### src/rtl/snake_pkg.sv
// Shared encodings and helpers for the snake game control path.
// Direction/state codes, grid size, reversal test.
package snake_pkg;

  localparam logic [1:0] DIR_UP    = 2'b00;
  localparam logic [1:0] DIR_RIGHT = 2'b01;
  localparam logic [1:0] DIR_DOWN  = 2'b10;
  localparam logic [1:0] DIR_LEFT  = 2'b11;

  typedef enum logic [1:0] {
    ST_IDLE  = 2'b00,
    ST_RUN   = 2'b01,
    ST_PAUSE = 2'b10,
    ST_OVER  = 2'b11
  } game_st_e;

  localparam int GRID_W = 40;
  localparam int GRID_H = 30;

  // Opposite directions differ only in bit 1.
  function automatic logic is_reverse(
    input logic [1:0] a,
    input logic [1:0] b
  );
    return a == (b ^ 2'b10);
  endfunction

endpackage

### src/rtl/snake_move_ctrl_if.sv
// Button/status bundle between the input logic and snake_move_ctrl.
// master drives presses and collision; slave returns tick/dir/state/level.
interface snake_move_ctrl_if;

  logic       btn_up;
  logic       btn_right;
  logic       btn_down;
  logic       btn_left;
  logic       start_btn;
  logic       pause_btn;
  logic       collision;
  logic       tick;
  logic [1:0] dir;
  logic [1:0] game_state;
  logic [1:0] queue_level;

  modport master (
    output btn_up, btn_right, btn_down, btn_left,
    output start_btn, pause_btn, collision,
    input  tick, dir, game_state, queue_level
  );

  modport slave (
    input  btn_up, btn_right, btn_down, btn_left,
    input  start_btn, pause_btn, collision,
    output tick, dir, game_state, queue_level
  );

endinterface

### src/rtl/snake_dir_queue.sv
// Two-entry direction FIFO; pop is applied before push in one cycle.
// Ports: push/pop/flush, data in, current dir, head, filter ref, level.
module snake_dir_queue (
  input  logic       i_clk,
  input  logic       i_rst,
  input  logic       i_push,
  input  logic       i_pop,
  input  logic       i_flush,
  input  logic [1:0] i_data,
  input  logic [1:0] i_cur_dir,
  output logic [1:0] o_head,
  output logic [1:0] o_ref,
  output logic [1:0] o_level
);

  logic [1:0] r_q0;
  logic [1:0] r_q1;
  logic [1:0] r_level;

  assign o_head  = r_q0;
  assign o_level = r_level;

  // New requests are compared with the newest queued move,
  // falling back to the live direction when nothing is queued.
  always_comb begin
    o_ref = i_cur_dir;
    if (r_level == 2'd1) o_ref = r_q0;
    if (r_level == 2'd2) o_ref = r_q1;
  end

  always_ff @(posedge i_clk or posedge i_rst) begin
    if (i_rst) begin
      r_q0    <= 2'b00;
      r_q1    <= 2'b00;
      r_level <= 2'd0;
    end else if (i_flush) begin
      r_level <= 2'd0;
    end else begin
      unique case (r_level)
        2'd0: begin
          if (i_push) begin
            r_q0    <= i_data;
            r_level <= 2'd1;
          end
        end
        2'd1: begin
          if (i_pop && i_push) begin
            r_q0 <= i_data;
          end else if (i_pop) begin
            r_level <= 2'd0;
          end else if (i_push) begin
            r_q1    <= i_data;
            r_level <= 2'd2;
          end
        end
        2'd2: begin
          // Full: a push only fits when the head leaves this cycle.
          if (i_pop) begin
            r_q0 <= r_q1;
            if (i_push) r_q1 <= i_data;
            else r_level <= 2'd1;
          end
        end
        default: r_level <= 2'd0;
      endcase
    end
  end

endmodule

### src/rtl/snake_move_ctrl.sv
// Snake head sequencer: tick divider, run/pause/over FSM, move queue.
// Ports: clk, reset (async high), bus (slave side of snake_move_ctrl_if).
module snake_move_ctrl
  import snake_pkg::*;
#(
  parameter int         TICK_DIV  = 6250000,
  parameter int         TICK_BITS = 23,
  parameter logic [1:0] INIT_DIR  = 2'b01
) (
  input logic               clk,
  input logic               reset,
  snake_move_ctrl_if.slave  bus
);

  localparam logic [TICK_BITS-1:0] LAST = TICK_BITS'(TICK_DIV - 1);

  game_st_e             r_state;
  logic [TICK_BITS-1:0] r_cnt;
  logic                 r_tick;
  logic [1:0]           r_dir;

  logic [1:0] w_req;
  logic       w_req_vld;
  logic [1:0] w_head;
  logic [1:0] w_ref;
  logic [1:0] w_level;
  logic       w_run;
  logic       w_tick_now;
  logic       w_accept;
  logic       w_flush;

  always_comb begin
    w_req     = DIR_UP;
    w_req_vld = 1'b1;
    priority case (1'b1)
      bus.btn_up:    w_req = DIR_UP;
      bus.btn_right: w_req = DIR_RIGHT;
      bus.btn_down:  w_req = DIR_DOWN;
      bus.btn_left:  w_req = DIR_LEFT;
      default:       w_req_vld = 1'b0;
    endcase
  end

  assign w_run = (r_state == ST_RUN);

  // Cycle whose closing edge raises tick and pops the queue.
  assign w_tick_now = w_run && !bus.collision &&
                      !bus.pause_btn && (r_cnt == LAST);

  assign w_accept = w_run && w_req_vld && !bus.collision &&
                    (w_req != w_ref) && !is_reverse(w_req, w_ref);

  assign w_flush = (w_run && bus.collision) ||
                   (r_state == ST_OVER && bus.start_btn);

  snake_dir_queue u_queue (
    .i_clk     (clk),
    .i_rst     (reset),
    .i_push    (w_accept),
    .i_pop     (w_tick_now),
    .i_flush   (w_flush),
    .i_data    (w_req),
    .i_cur_dir (r_dir),
    .o_head    (w_head),
    .o_ref     (w_ref),
    .o_level   (w_level)
  );

  always_ff @(posedge clk or posedge reset) begin
    if (reset) begin
      r_state <= ST_IDLE;
      r_cnt   <= '0;
      r_tick  <= 1'b0;
      r_dir   <= INIT_DIR;
    end else begin
      r_tick <= 1'b0;
      unique case (r_state)
        ST_IDLE: begin
          if (bus.start_btn) begin
            r_state <= ST_RUN;
            r_cnt   <= '0;
          end
        end
        ST_RUN: begin
          if (bus.collision) begin
            r_state <= ST_OVER;
          end else if (bus.pause_btn) begin
            r_state <= ST_PAUSE;
          end else if (r_cnt == LAST) begin
            r_cnt  <= '0;
            r_tick <= 1'b1;
            if (w_level != 2'd0) r_dir <= w_head;
          end else begin
            r_cnt <= r_cnt + TICK_BITS'(1);
          end
        end
        ST_PAUSE: begin
          if (bus.pause_btn) r_state <= ST_RUN;
        end
        ST_OVER: begin
          if (bus.start_btn) begin
            r_state <= ST_IDLE;
            r_dir   <= INIT_DIR;
            r_cnt   <= '0;
          end
        end
      endcase
    end
  end

  assign bus.tick        = r_tick;
  assign bus.dir         = r_dir;
  assign bus.game_state  = r_state;
  assign bus.queue_level = w_level;

endmodule

### src/flat_wrapper.sv
// flat-port wrapper written by rule: the top's interface ports become plain ports
module snake_move_ctrl_flat import snake_pkg::*;
#(
  parameter int         TICK_DIV  = 6250000,
  parameter int         TICK_BITS = 23,
  parameter logic [1:0] INIT_DIR  = 2'b01
)
  (clk, reset, bus_btn_up, bus_btn_right, bus_btn_down, bus_btn_left, bus_start_btn, bus_pause_btn, bus_collision, bus_tick, bus_dir, bus_game_state, bus_queue_level);
  snake_move_ctrl_if bus_i ();
  input logic clk;
  input logic reset;
  input wire logic [$bits(bus_i.btn_up)-1:0] bus_btn_up;
  input wire logic [$bits(bus_i.btn_right)-1:0] bus_btn_right;
  input wire logic [$bits(bus_i.btn_down)-1:0] bus_btn_down;
  input wire logic [$bits(bus_i.btn_left)-1:0] bus_btn_left;
  input wire logic [$bits(bus_i.start_btn)-1:0] bus_start_btn;
  input wire logic [$bits(bus_i.pause_btn)-1:0] bus_pause_btn;
  input wire logic [$bits(bus_i.collision)-1:0] bus_collision;
  output wire logic [$bits(bus_i.tick)-1:0] bus_tick;
  output wire logic [$bits(bus_i.dir)-1:0] bus_dir;
  output wire logic [$bits(bus_i.game_state)-1:0] bus_game_state;
  output wire logic [$bits(bus_i.queue_level)-1:0] bus_queue_level;
  assign bus_i.btn_up = bus_btn_up;
  assign bus_i.btn_right = bus_btn_right;
  assign bus_i.btn_down = bus_btn_down;
  assign bus_i.btn_left = bus_btn_left;
  assign bus_i.start_btn = bus_start_btn;
  assign bus_i.pause_btn = bus_pause_btn;
  assign bus_i.collision = bus_collision;
  assign bus_tick = bus_i.tick;
  assign bus_dir = bus_i.dir;
  assign bus_game_state = bus_i.game_state;
  assign bus_queue_level = bus_i.queue_level;
  snake_move_ctrl #(.TICK_DIV(TICK_DIV), .TICK_BITS(TICK_BITS), .INIT_DIR(INIT_DIR)) u_core (.clk(clk), .reset(reset), .bus(bus_i));
endmodule
### config.mk
export PLATFORM = ihp-sg13g2
export DESIGN_NAME = snake_move_ctrl_flat
export DESIGN_NICKNAME = d
export VERILOG_FILES = /design/src/rtl/snake_pkg.sv /design/src/rtl/snake_move_ctrl_if.sv /design/src/rtl/snake_dir_queue.sv /design/src/rtl/snake_move_ctrl.sv /design/src/flat_wrapper.sv
export SDC_FILE = /design/constraint.sdc
export NUM_CORES = 1
export LEC_CHECK = 0
export BUFFER_PORTS_ARGS = -buffer_cell sg13g2_buf_2
export CELL_PAD_IN_SITES_DETAIL_PLACEMENT = 1
export CELL_PAD_IN_SITES_GLOBAL_PLACEMENT = 1
export CORE_MARGIN = 20
export CORE_UTILIZATION = 45
export DETAILED_ROUTE_END_ITERATION = 16
export HOLD_SLACK_MARGIN = 0.1
export PLACE_DENSITY = 0.74
export SETUP_SLACK_MARGIN = 0.3
export SLEW_MARGIN = 10
export SYNTH_ARGS = -nofsm -noshare
export SYNTH_HDL_FRONTEND = slang
export SYNTH_HIERARCHICAL = 1
export SYNTH_SLANG_ARGS = --single-unit
### constraint.sdc
create_clock -name clk -period 3.85 [get_ports clk]
set_input_delay 1.155 -clock clk [delete_from_list [all_inputs] [get_ports clk]]
set_output_delay 1.155 -clock clk [all_outputs]
set_load 0.01 [all_outputs]
==> metrics.md, run 1 <==
| Metric | Value |
|---|---|
| Initial antenna violation count | 0 |
| Worst setup EP type | register |
| Total Routing Usage GR | 6.19% |
| Max_cap viols | 0 |
| Detailed Place HPWL | approximately 5.6 mm |
| Final Wtd Congestion | 0.478 |
| Syn_nets | 262 |
| RSZ-0062 raised after global routing | false |
| Highest Clock Rate | 441 MHz |
| First-pass GRT wire length | 12.1 mm |
| Final setup fails | 0 |
| Nets | 294 |
| CTS Buf Count | 9 |
| Critical Path Start Type | input port |
| Core Area | 7970 µm² |
| Critical path required time | ~4 ns |
| # diodes | 0 |
| Crit Path Max Fanout | 7 |
| I/O Pins | 16 |
| CTS root buffer | buf_4 |
| Post-cts sizing count | 0 |
| Synthesized area per cell | 15.1 µm² |
| Routed len/inst | 25.8 µm |
| # rows | 23 |
| Worst Skew | 0.00540 ns |
| Max VDD drop | 2.79 mV |
| Clock Latency Late Sink | approximately 0.23 ns |
| DRT Pass-1 Iters | 4 |
| Vias | 1881 |
| Hold_buf cts | 0 |
| Area grow syn2layout | 7.93% |
| CTS tree | built |
| Critical path class | input port to register |
| Drc violations | 0 |
| Syn Inst Count | 253 |
| Total power | between 900 and 1000 µW |
| Tap cells | 0 |
| Die extent in x | ~130 µm |
| Vias in the first global route | 2010 |
| Post-CTS setup repair buffer count | 0 |
| Cell Area, Synth | 3820 µm² |
| Max_slew headroom | 85.0% |
| Hold Vio Cnt, Final | 0 |
| Starting DRC count in detailed routing | 80 |
| Tcrit/Tclk final | 58.9% |
| Die area | 17500 µm² |
| Port bufs | 15 |
| Post-DRT Antenna Nets | 0 |
| Largest net degree at the start of global routing | 9 |
| Chip Height | 132 µm |
| Pwr/cell area | between 200 and 250 nW/µm² |
| Max-fanout violation count | 0 |
| Worst EP arrival | 2.38 ns |
| Status | finished, final reports clean |
| Max-slew violations | 0 |
| DR vias/cell | 6.51 |
| Share of post-route cells with drive strength above 1 | 12.1% |
| Pleak | ~0.22 µW |
| H-tree levels | 3 |
| HP Class | register to register |
| Post-route minimum period | between 2 and 2.5 ns |
| GR Overflow Total | 0 |
| Initial core utilization | 47.9% |
| Warning count from the yosys run | 5 |
| CTS clk-pin slew, worst paths | ~0.04 ns |
| Worst slew pin tran | around 0.38 ns |
| Setup TNS | 0 ns |
| Clock buffer depth | 2 |
| DRT Wirelength | 7.44 mm |
| Clk sinks | 34 |
-- path summary, 6_finish.rpt --
kind	from	to	slack [ns]	cells after the start
max in group asynchronous	reset	u_core/r_cnt[11]$_DFFE_PP0P_	1.98	4
min in group asynchronous	reset	u_core/u_queue/o_level[1]$_DFFE_PP0P_	1.26	2
setup reg to reg	u_core/r_cnt[0]$_DFFE_PP0P_	u_core/u_queue/o_head[1]$_DFFE_PP0P_	1.91	8
hold reg to reg	u_core/r_cnt[22]$_DFFE_PP0P_	u_core/r_cnt[22]$_DFFE_PP0P_	0.30	2
setup / recovery	bus_btn_down	u_core/u_queue/o_head[1]$_DFFE_PP0P_	1.58	10
hold / removal	u_core/r_cnt[22]$_DFFE_PP0P_	u_core/r_cnt[22]$_DFFE_PP0P_	0.30	2
-- area by class of cell --
cell class / instances / area, µm²
inverter: 20 / 111
sequential: 34 / 1670
timing repair buffer: 29 / 238
clock buffer: 9 / 131
clock inverter: 6 / 32.7
multi-input combinational: 191 / 1950
fill: 573 / 3850
-- power by group --
group	total [µW]	switching, µW	internal, µW
combinational	233	148	85.2
clock	181	90.8	90.3
sequential	572	33.8	539
total	986	272	714
-- state kept, by name (all words and copies together), names as in the netlist --
| name | flops |
|---|---|
| u_core/bus.tick | 1 |
| u_core/bus.dir | 2 |
| u_core/u_queue/r_q1 | 2 |
| u_core/r_cnt | 23 |
| u_core/u_queue/o_level | 2 |
| u_core/bus.game_state | 2 |
| u_core/u_queue/o_head | 2 |
-- cell usage in the layout (no fill, tap or decap) --
| master | count |
|---|---|
| nor2b_1 | 4 |
| or4_2 | 1 |
| xor2_1 | 1 |
| nand2_1 | 23 |
| nor3_2 | 3 |
| dfrbpq_1 | 34 |
| nand2b_1 | 10 |
| o21ai_1 | 32 |
| inv_2 | 1 |
| buf_1 | 14 |
| nor2_1 | 16 |
| inv_1 | 25 |
| a21o_1 | 3 |
| a22oi_1 | 4 |
| buf_4 | 9 |
| nor3_1 | 6 |
| or2_1 | 2 |
| nor2_2 | 1 |
| nand2_2 | 1 |
| and3_1 | 6 |
| a21oi_1 | 22 |
| nand4_1 | 13 |
| a221oi_1 | 2 |
| and2_1 | 6 |
| nand3_1 | 11 |
| nand3b_1 | 3 |
| mux2_1 | 11 |
| a21oi_2 | 2 |
| nor4_1 | 2 |
| and4_1 | 4 |
| buf_2 | 15 |
| nor4_2 | 2 |
-- critical path, cell delays in order --
cell     delay [ns]
buf_2          0.06
inv_1          0.04
a21oi_1        0.09
nor3_1         0.10
a21oi_1        0.06
nor3_1         0.30
nor2b_1        0.18
a22oi_1        0.10
nor2_2         0.12
mux2_1         0.18
-- metrics by stage --
stage	area [µm²]	setup WS (ns)	utilization (%)	cells	hold WS, ns
floorplan	3820	1.62	-	253	0.270
global placement	3960	1.45	49.7	274	0.292
detailed placement	3960	1.37	49.7	274	0.292
CTS	4120	1.61	51.7	289	0.303
global route	4120	1.46	51.7	289	0.344
finish	4120	1.58	51.7	289	0.303
-- layer usage --
layer   routed length [µm]  up-vias  global-route usage (%)
Metal1                   -      993                       -
Metal2                4090      882                    15.5
Metal3                3340        6                    9.93
Metal4                  18        0                       0
Metal5                   0        -                       0
Power figures use the tool's default switching activity.
==> run 2: changes to the inputs <==
- clock period: 3.85 -> 2.3 ns (I/O delays scaled with it)
==> run 2 against run 1 <==
Largest power group unchanged. Sequential power increased by 67%. Clock-buffer cell count is the same. Wire length rose by 0.70%. Largest cell class unchanged. Combinational power up 70%. Highest routed layer unchanged. Die area stayed put. Register-to-register slack worse by 1.4 ns. Critical path type is now register to register. Cell count up 0.69%.
==> metrics.md, run 2 (same netlist as run 1, synthesis figures left out) <==
| Metric | Value |
|---|---|
| Starting DRC count in detailed routing | 131 (was 80) |
| Max-fanout violation count | 0 (unchanged) |
| # fillers | 572 (was 573) |
| Routed len/inst | 25.8 µm (about the same) |
| CTS tree | built (unchanged) |
| H-tree levels | 3 (unchanged) |
| Setup TNS | 0 ns (unchanged) |
| HP Class | register to register (unchanged) |
| Post-DRT Antenna Nets | 0 (unchanged) |
| Pwr/cell area | 398 nW/µm² (was 239 nW/µm²) |
| Critical path required time | 2.41 ns (was 3.96 ns) |
| Worst slew pin tran | 0.356 ns (was 0.377 ns) |
| Critical path class | register to register (was input port to register) |
| Tap cells | 0 (unchanged) |
| Drc violations | 0 (unchanged) |
| First-pass GRT wire length | 12.1 mm (about the same) |
| Die extent in x | 132 µm (unchanged) |
| Pre-CTS setup slack | 0.322 ns (was 1.37 ns) |
| Chip Height | 132 µm (unchanged) |
| Max reg flops | 23 (unchanged) |
| I/O Pins | 16 (unchanged) |
| Total Routing Usage GR | 6.14% (was 6.19%) |
| Hold Vio Cnt, Final | 0 (unchanged) |
| Max_cap viols | 0 (unchanged) |
| GR Overflow Total | 0 (unchanged) |
| DRT Pass-1 Iters | 4 (unchanged) |
| Utilization after layout | 52.0% (was 51.7%) |
| Final Wtd Congestion | 0.475 (was 0.478) |
| Max_slew headroom | 85.8% (was 85.0%) |
| Post-CTS setup repair buffer count | 0 (unchanged) |
| Worst Skew | 0.00448 ns (was 0.00540 ns) |
| Final worst setup slack | 0.467 ns (was 1.58 ns) |
| Biggest register | u_core/r_cnt (unchanged) |
| Tcrit/Tclk final | 79.7% |
| CTS root buffer | buf_4 (unchanged) |
| Critical Path Start Type | register (was input port) |
| Area grow syn2layout | 8.40% (was 7.93%) |
| Highest Clock Rate | 546 MHz |
| Initial antenna violation count | 0 (unchanged) |
| Max-slew violations | 0 (unchanged) |
| Detailed Place HPWL | 5.75 mm (was 5.61 mm) |
| Critical path cell sequence | nand4_1, nor4_2, nand2_2, nor2_1, mux2_1, a22oi_1, nor2_2, mux2_1 (was buf_2, inv_1, a21oi_1, nor3_1, a21oi_1, nor3_1, nor2b_1, a22oi_1, nor2_2, mux2_1) |
| Share of post-route cells with drive strength above 1 | 12.7% (was 12.1%) |
| Hold_buf cts | 0 (unchanged) |
| Pleak | 0.224 µW (about the same) |
| Nets | 296 (was 294) |
| Post-route minimum period | 1.83 ns |
| CTS clk-pin slew, worst paths | 0.04 ns (about the same) |
| # rows | 23 (unchanged) |
| Slowest-stage cell, CP | nor4_2 (was nor3_1) |
| Worst EP arrival | 1.94 ns (was 2.38 ns) |
| Clk sinks | 34 (unchanged) |
| Most common cell after layout, fill and taps aside | dfrbpq_1 (unchanged) |
| RSZ-0062 raised after global routing | false (unchanged) |
| CP max stage delay | 0.32 ns (was 0.30 ns) |
| Vias in the first global route | 1987 (was 2010) |
| Post-cts sizing count | 0 (unchanged) |
| Vias | 1885 (was 1881) |
| Initial core utilization | 47.9% (unchanged) |
| DR vias/cell | 6.48 (was 6.51) |
| Worst path most repeated cell | mux2_1 |
| Total power | 1650 µW (was 987 µW) |
| DRT Wirelength | 7.50 mm (was 7.44 mm) |
| Status | finished, final reports clean (unchanged) |
| Worst setup EP type | register (unchanged) |
| Clock Latency Late Sink | 0.22 ns (was 0.23 ns) |
| Port bufs | 15 (unchanged) |
| Most frequent cells in the layout | dfrbpq_1 (34), o21ai_1 (32), inv_1 (25) (unchanged) |
| CTS Buf Count | 9 (unchanged) |
| Die area | 17500 µm² (unchanged) |
| Crit Path Max Fanout | 8 (was 7) |
| Clock buffer depth | 2 (unchanged) |
| Final setup fails | 0 (unchanged) |
| Core Area | 7970 µm² (unchanged) |
| Largest net degree at the start of global routing | 9 (unchanged) |
| # diodes | 0 (unchanged) |
| Max VDD drop | 3.44 mV (was 2.79 mV) |
[run 2: changes by cell type in the layout (fill, tap and decap cells not counted), sizes merged]
cell  change
buf       +2
[run 2: final timing paths]
kind / start / to / slack [ns] / cells after the start
min: u_core/r_cnt[22]$_DFFE_PP0P_ / u_core/r_cnt[22]$_DFFE_PP0P_ / 0.30 / 2
min reg2reg: u_core/r_cnt[22]$_DFFE_PP0P_ / u_core/r_cnt[22]$_DFFE_PP0P_ / 0.30 / 2
max in group asynchronous: reset / u_core/bus.game_state[1]$_DFFE_PP0P_ / 1.09 / 4
max reg2reg: u_core/r_cnt[0]$_DFFE_PP0P_ / u_core/u_queue/o_head[1]$_DFFE_PP0P_ / 0.47 / 8
min in group asynchronous: reset / u_core/u_queue/o_head[0]$_DFFE_PP0P_ / 0.80 / 2
max: u_core/r_cnt[0]$_DFFE_PP0P_ / u_core/u_queue/o_head[1]$_DFFE_PP0P_ / 0.47 / 8
[run 2: cell type report]
class,instances,area [µm²],share of cell area (%)
clock buffers,9,131,3.15
clock inverters,6,32.7,0.788
inverters,20,111,2.67
multi-input cells,191,1950,47.0
flip-flops and latches,34,1670,40.2
repair buffers,31,256,6.18
[run 2: power breakdown]
part,switching (µW),internal [µW]
Sequential,54.0,902
Combinational,251,144
Clock,148,151
[run 2: per-layer routing]
layer	global-route usage, %	wire (µm)	up-vias
Metal1	-	-	998
Metal2	15.0	4010	869
Metal3	10.1	3390	18
Metal4	0	99	0
Metal5	0	0	-
[run 2: through the flow]
| stage | hold slack [ns] | std cells | cell area (µm²) |
|---|---|---|---|
| after floorplan | 0.270 | 253 | 3820 |
| after global placement | 0.284 | 276 | 3980 |
| after detailed placement | 0.288 | 276 | 3980 |
| after CTS | 0.299 | 291 | 4140 |
| after global routing | 0.327 | 291 | 4140 |
| final | 0.300 | 291 | 4140 |
[run 2: critical path: cells and delay by family, from the launching register on]
kind            cells  cell delay, ns
compound gates      1            0.08
simple gates        5            1.05
flops               1            0.25
mux                 2            0.33
==> run 3: changes to the inputs <==
- CORE_UTILIZATION: 45 -> 43
- clock period: 2.3 -> 1.54 ns (I/O delays scaled with it)
==> run 3 against run 2 <==
Clock-buffer cell count rose by 1. Design area rose by 17%. Via count rose by 17%. Clock power rose by 56%. Register-to-register slack got worse by 0.36 ns. Sequential power rose by 49%. Clock skew rose by 0.0051 ns. Non-clock buffer count rose by 54. Die area rose by 3.2%.
==> metrics.md, run 3 (same netlist as run 1, synthesis figures left out) <==
| Metric | Value |
|---|---|
| Detailed Place HPWL | 6.08 mm (was 5.75 mm) |
| Final worst setup slack | 0.104 ns (was 0.467 ns) |
| Vias in the first global route | 2223 (was 1987) |
| Initial core utilization | 44.8% (was 47.9%) |
| Clock Latency Late Sink | 0.22 ns (about the same) |
| Starting DRC count in detailed routing | 127 (was 131) |
| Nets | 350 (was 296) |
| Worst slew pin tran | 0.228 ns (was 0.356 ns) |
| Core Area | 8530 µm² (was 7970 µm²) |
| Post-route minimum period | 1.44 ns (was 1.83 ns) |
| Critical path class | register to register (unchanged) |
| Clock buffer depth | 2 (unchanged) |
| Share of post-route cells with drive strength above 1 | 26.0% (was 12.7%) |
| Most common cell after layout, fill and taps aside | buf_1 (was dfrbpq_1) |
| Biggest register | u_core/r_cnt (unchanged) |
| Most frequent cells in the layout | buf_1 (45), o21ai_1 (32), buf_2 (31) (was dfrbpq_1 (34), o21ai_1 (32), inv_1 (25)) |
| Pleak | 0.220 µW (was 0.224 µW) |
| Die extent in x | 134 µm (was 132 µm) |
| Worst Skew | 0.00961 ns (was 0.00448 ns) |
| CTS Buf Count | 9 (unchanged) |
| Final Wtd Congestion | 0.486 (was 0.475) |
| Tap cells | 0 (unchanged) |
| Final setup fails | 0 (unchanged) |
| Chip Height | 134 µm (was 132 µm) |
| DRT Pass-1 Iters | 4 (unchanged) |
| Finished Cell Area | 4850 µm² (was 4140 µm²) |
| Post-DRT Antenna Nets | 0 (unchanged) |
| Post-Place Cells | 298 (was 276) |
| Worst setup EP type | register (unchanged) |
| Crit Path Max Fanout | 8 (unchanged) |
| Tcrit/Tclk final | 93.3% (was 79.7%) |
| Initial antenna violation count | 0 (unchanged) |
| CTS clk-pin slew, worst paths | 0.04 ns (about the same) |
| Max reg flops | 23 (unchanged) |
| Max_slew headroom | 90.9% (was 85.8%) |
| Die area | 18000 µm² (was 17500 µm²) |
| Critical path required time | 1.64 ns (was 2.41 ns) |
| # rows | 24 (was 23) |
| Highest Clock Rate | 696 MHz (was 546 MHz) |
| CTS root buffer | buf_4 (unchanged) |
| Vias | 2209 (was 1885) |
| DRT Wirelength | 8.92 mm (was 7.50 mm) |
| Worst EP arrival | 1.53 ns (was 1.94 ns) |
| Max-fanout violation count | 0 (unchanged) |
| Pwr/cell area | 544 nW/µm² (was 398 nW/µm²) |
| GR Overflow Total | 0 (unchanged) |
| Hold Vio Cnt, Final | 0 (unchanged) |
| Drc violations | 0 (unchanged) |
| Area grow syn2layout | 26.9% (was 8.40%) |
| H-tree levels | 3 (unchanged) |
| Total Routing Usage GR | 6.86% (was 6.14%) |
| Final std cells w/o fill | 346 (was 291) |
| Pre-CTS setup slack | -0.0398 ns (was 0.322 ns) |
| Placed inst area | 4190 µm² (was 3980 µm²) |
| Total power | 2640 µW (was 1650 µW) |
| Max VDD drop | 7.06 mV (was 3.44 mV) |
| Clk sinks | 34 (unchanged) |
| Critical Path Start Type | register (unchanged) |
| Port bufs | 15 (unchanged) |
| First-pass GRT wire length | 13.9 mm (was 12.1 mm) |
| RSZ-0062 raised after global routing | true (was false) |
| # diodes | 0 (unchanged) |
| Utilization after layout | 56.8% (was 52.0%) |
| CTS tree | built (unchanged) |
| Routed len/inst | 25.8 µm (about the same) |
| HP Class | register to register (unchanged) |
| Largest net degree at the start of global routing | 9 (unchanged) |
| Max_cap viols | 0 (unchanged) |
| DR vias/cell | 6.38 (was 6.48) |
| Max-slew violations | 0 (unchanged) |
| Status | finished, final reports clean (unchanged) |
| I/O Pins | 16 (unchanged) |
run 3: changes by cell type in the layout (fill, tap and decap cells not counted), sizes merged:
cell / change
buf: +55
run 3: report_power, final:
| part | internal [µW] | switching [µW] |
|---|---|---|
| Sequential | 1350 | 70.7 |
| Clock | 233 | 232 |
| Combinational | 315 | 435 |
run 3: routing by layer:
layer / track usage [%] / wire [µm]
Metal2: 18.2 / 4980
Metal3: 10.3 / 3600
Metal4: 0 / 293
Metal5: 0 / 42
run 3: stage by stage:
stage | hold WS [ns] | setup TNS (ns)
4_1_cts | 0.304 | 0
6_report | 0.304 | 0
2_1_floorplan | 0.270 | 0
3_3_place_gp | 0.287 | 0
5_1_grt | 0.317 | 0
3_5_place_dp | 0.292 | -0.0705
run 3: critical path: stages (launching register included):
cell	delay (ns)
dfrbpq_2	0.19
nand4_1	0.13
buf_2	0.12
buf_1	0.07
buf_2	0.08
nor4_2	0.13
buf_2	0.16
buf_8	0.10
and2_1	0.11
o21ai_1	0.10
a21o_1	0.13
run 3: what timing repair did:
item,in CTS,in global routing
setup buffers,18,14
gates resized for setup,25,21
hold buffers,0,0
setup endpoints to repair,19,28
pin swaps,16,18
run 3: layout make-up:
class                      instances  area, µm²
clock buffer                      10        138
clock inverter                     6       32.7
fill                             602       3690
inverter                          20        112
multi-input combinational        191       2060
sequential                        34       1680
timing repair buffer              85        827
run 3: final timing paths:
kind | from | slack, ns | endpoint | cells after the start
worst max-delay path | u_core/r_cnt[1]$_DFFE_PP0P_ | 0.10 | u_core/r_cnt[13]$_DFFE_PP0P_ | 10
worst min-delay path | u_core/r_cnt[3]$_DFFE_PP0P_ | 0.30 | u_core/r_cnt[3]$_DFFE_PP0P_ | 1
worst max register to register | u_core/r_cnt[1]$_DFFE_PP0P_ | 0.10 | u_core/r_cnt[13]$_DFFE_PP0P_ | 10
worst min register to register | u_core/r_cnt[3]$_DFFE_PP0P_ | 0.30 | u_core/r_cnt[3]$_DFFE_PP0P_ | 1
max in group asynchronous | reset | 0.67 | u_core/r_cnt[0]$_DFFE_PP0P_ | 3
min in group asynchronous | reset | 0.58 | u_core/u_queue/r_q1[1]$_DFFE_PP0P_ | 2
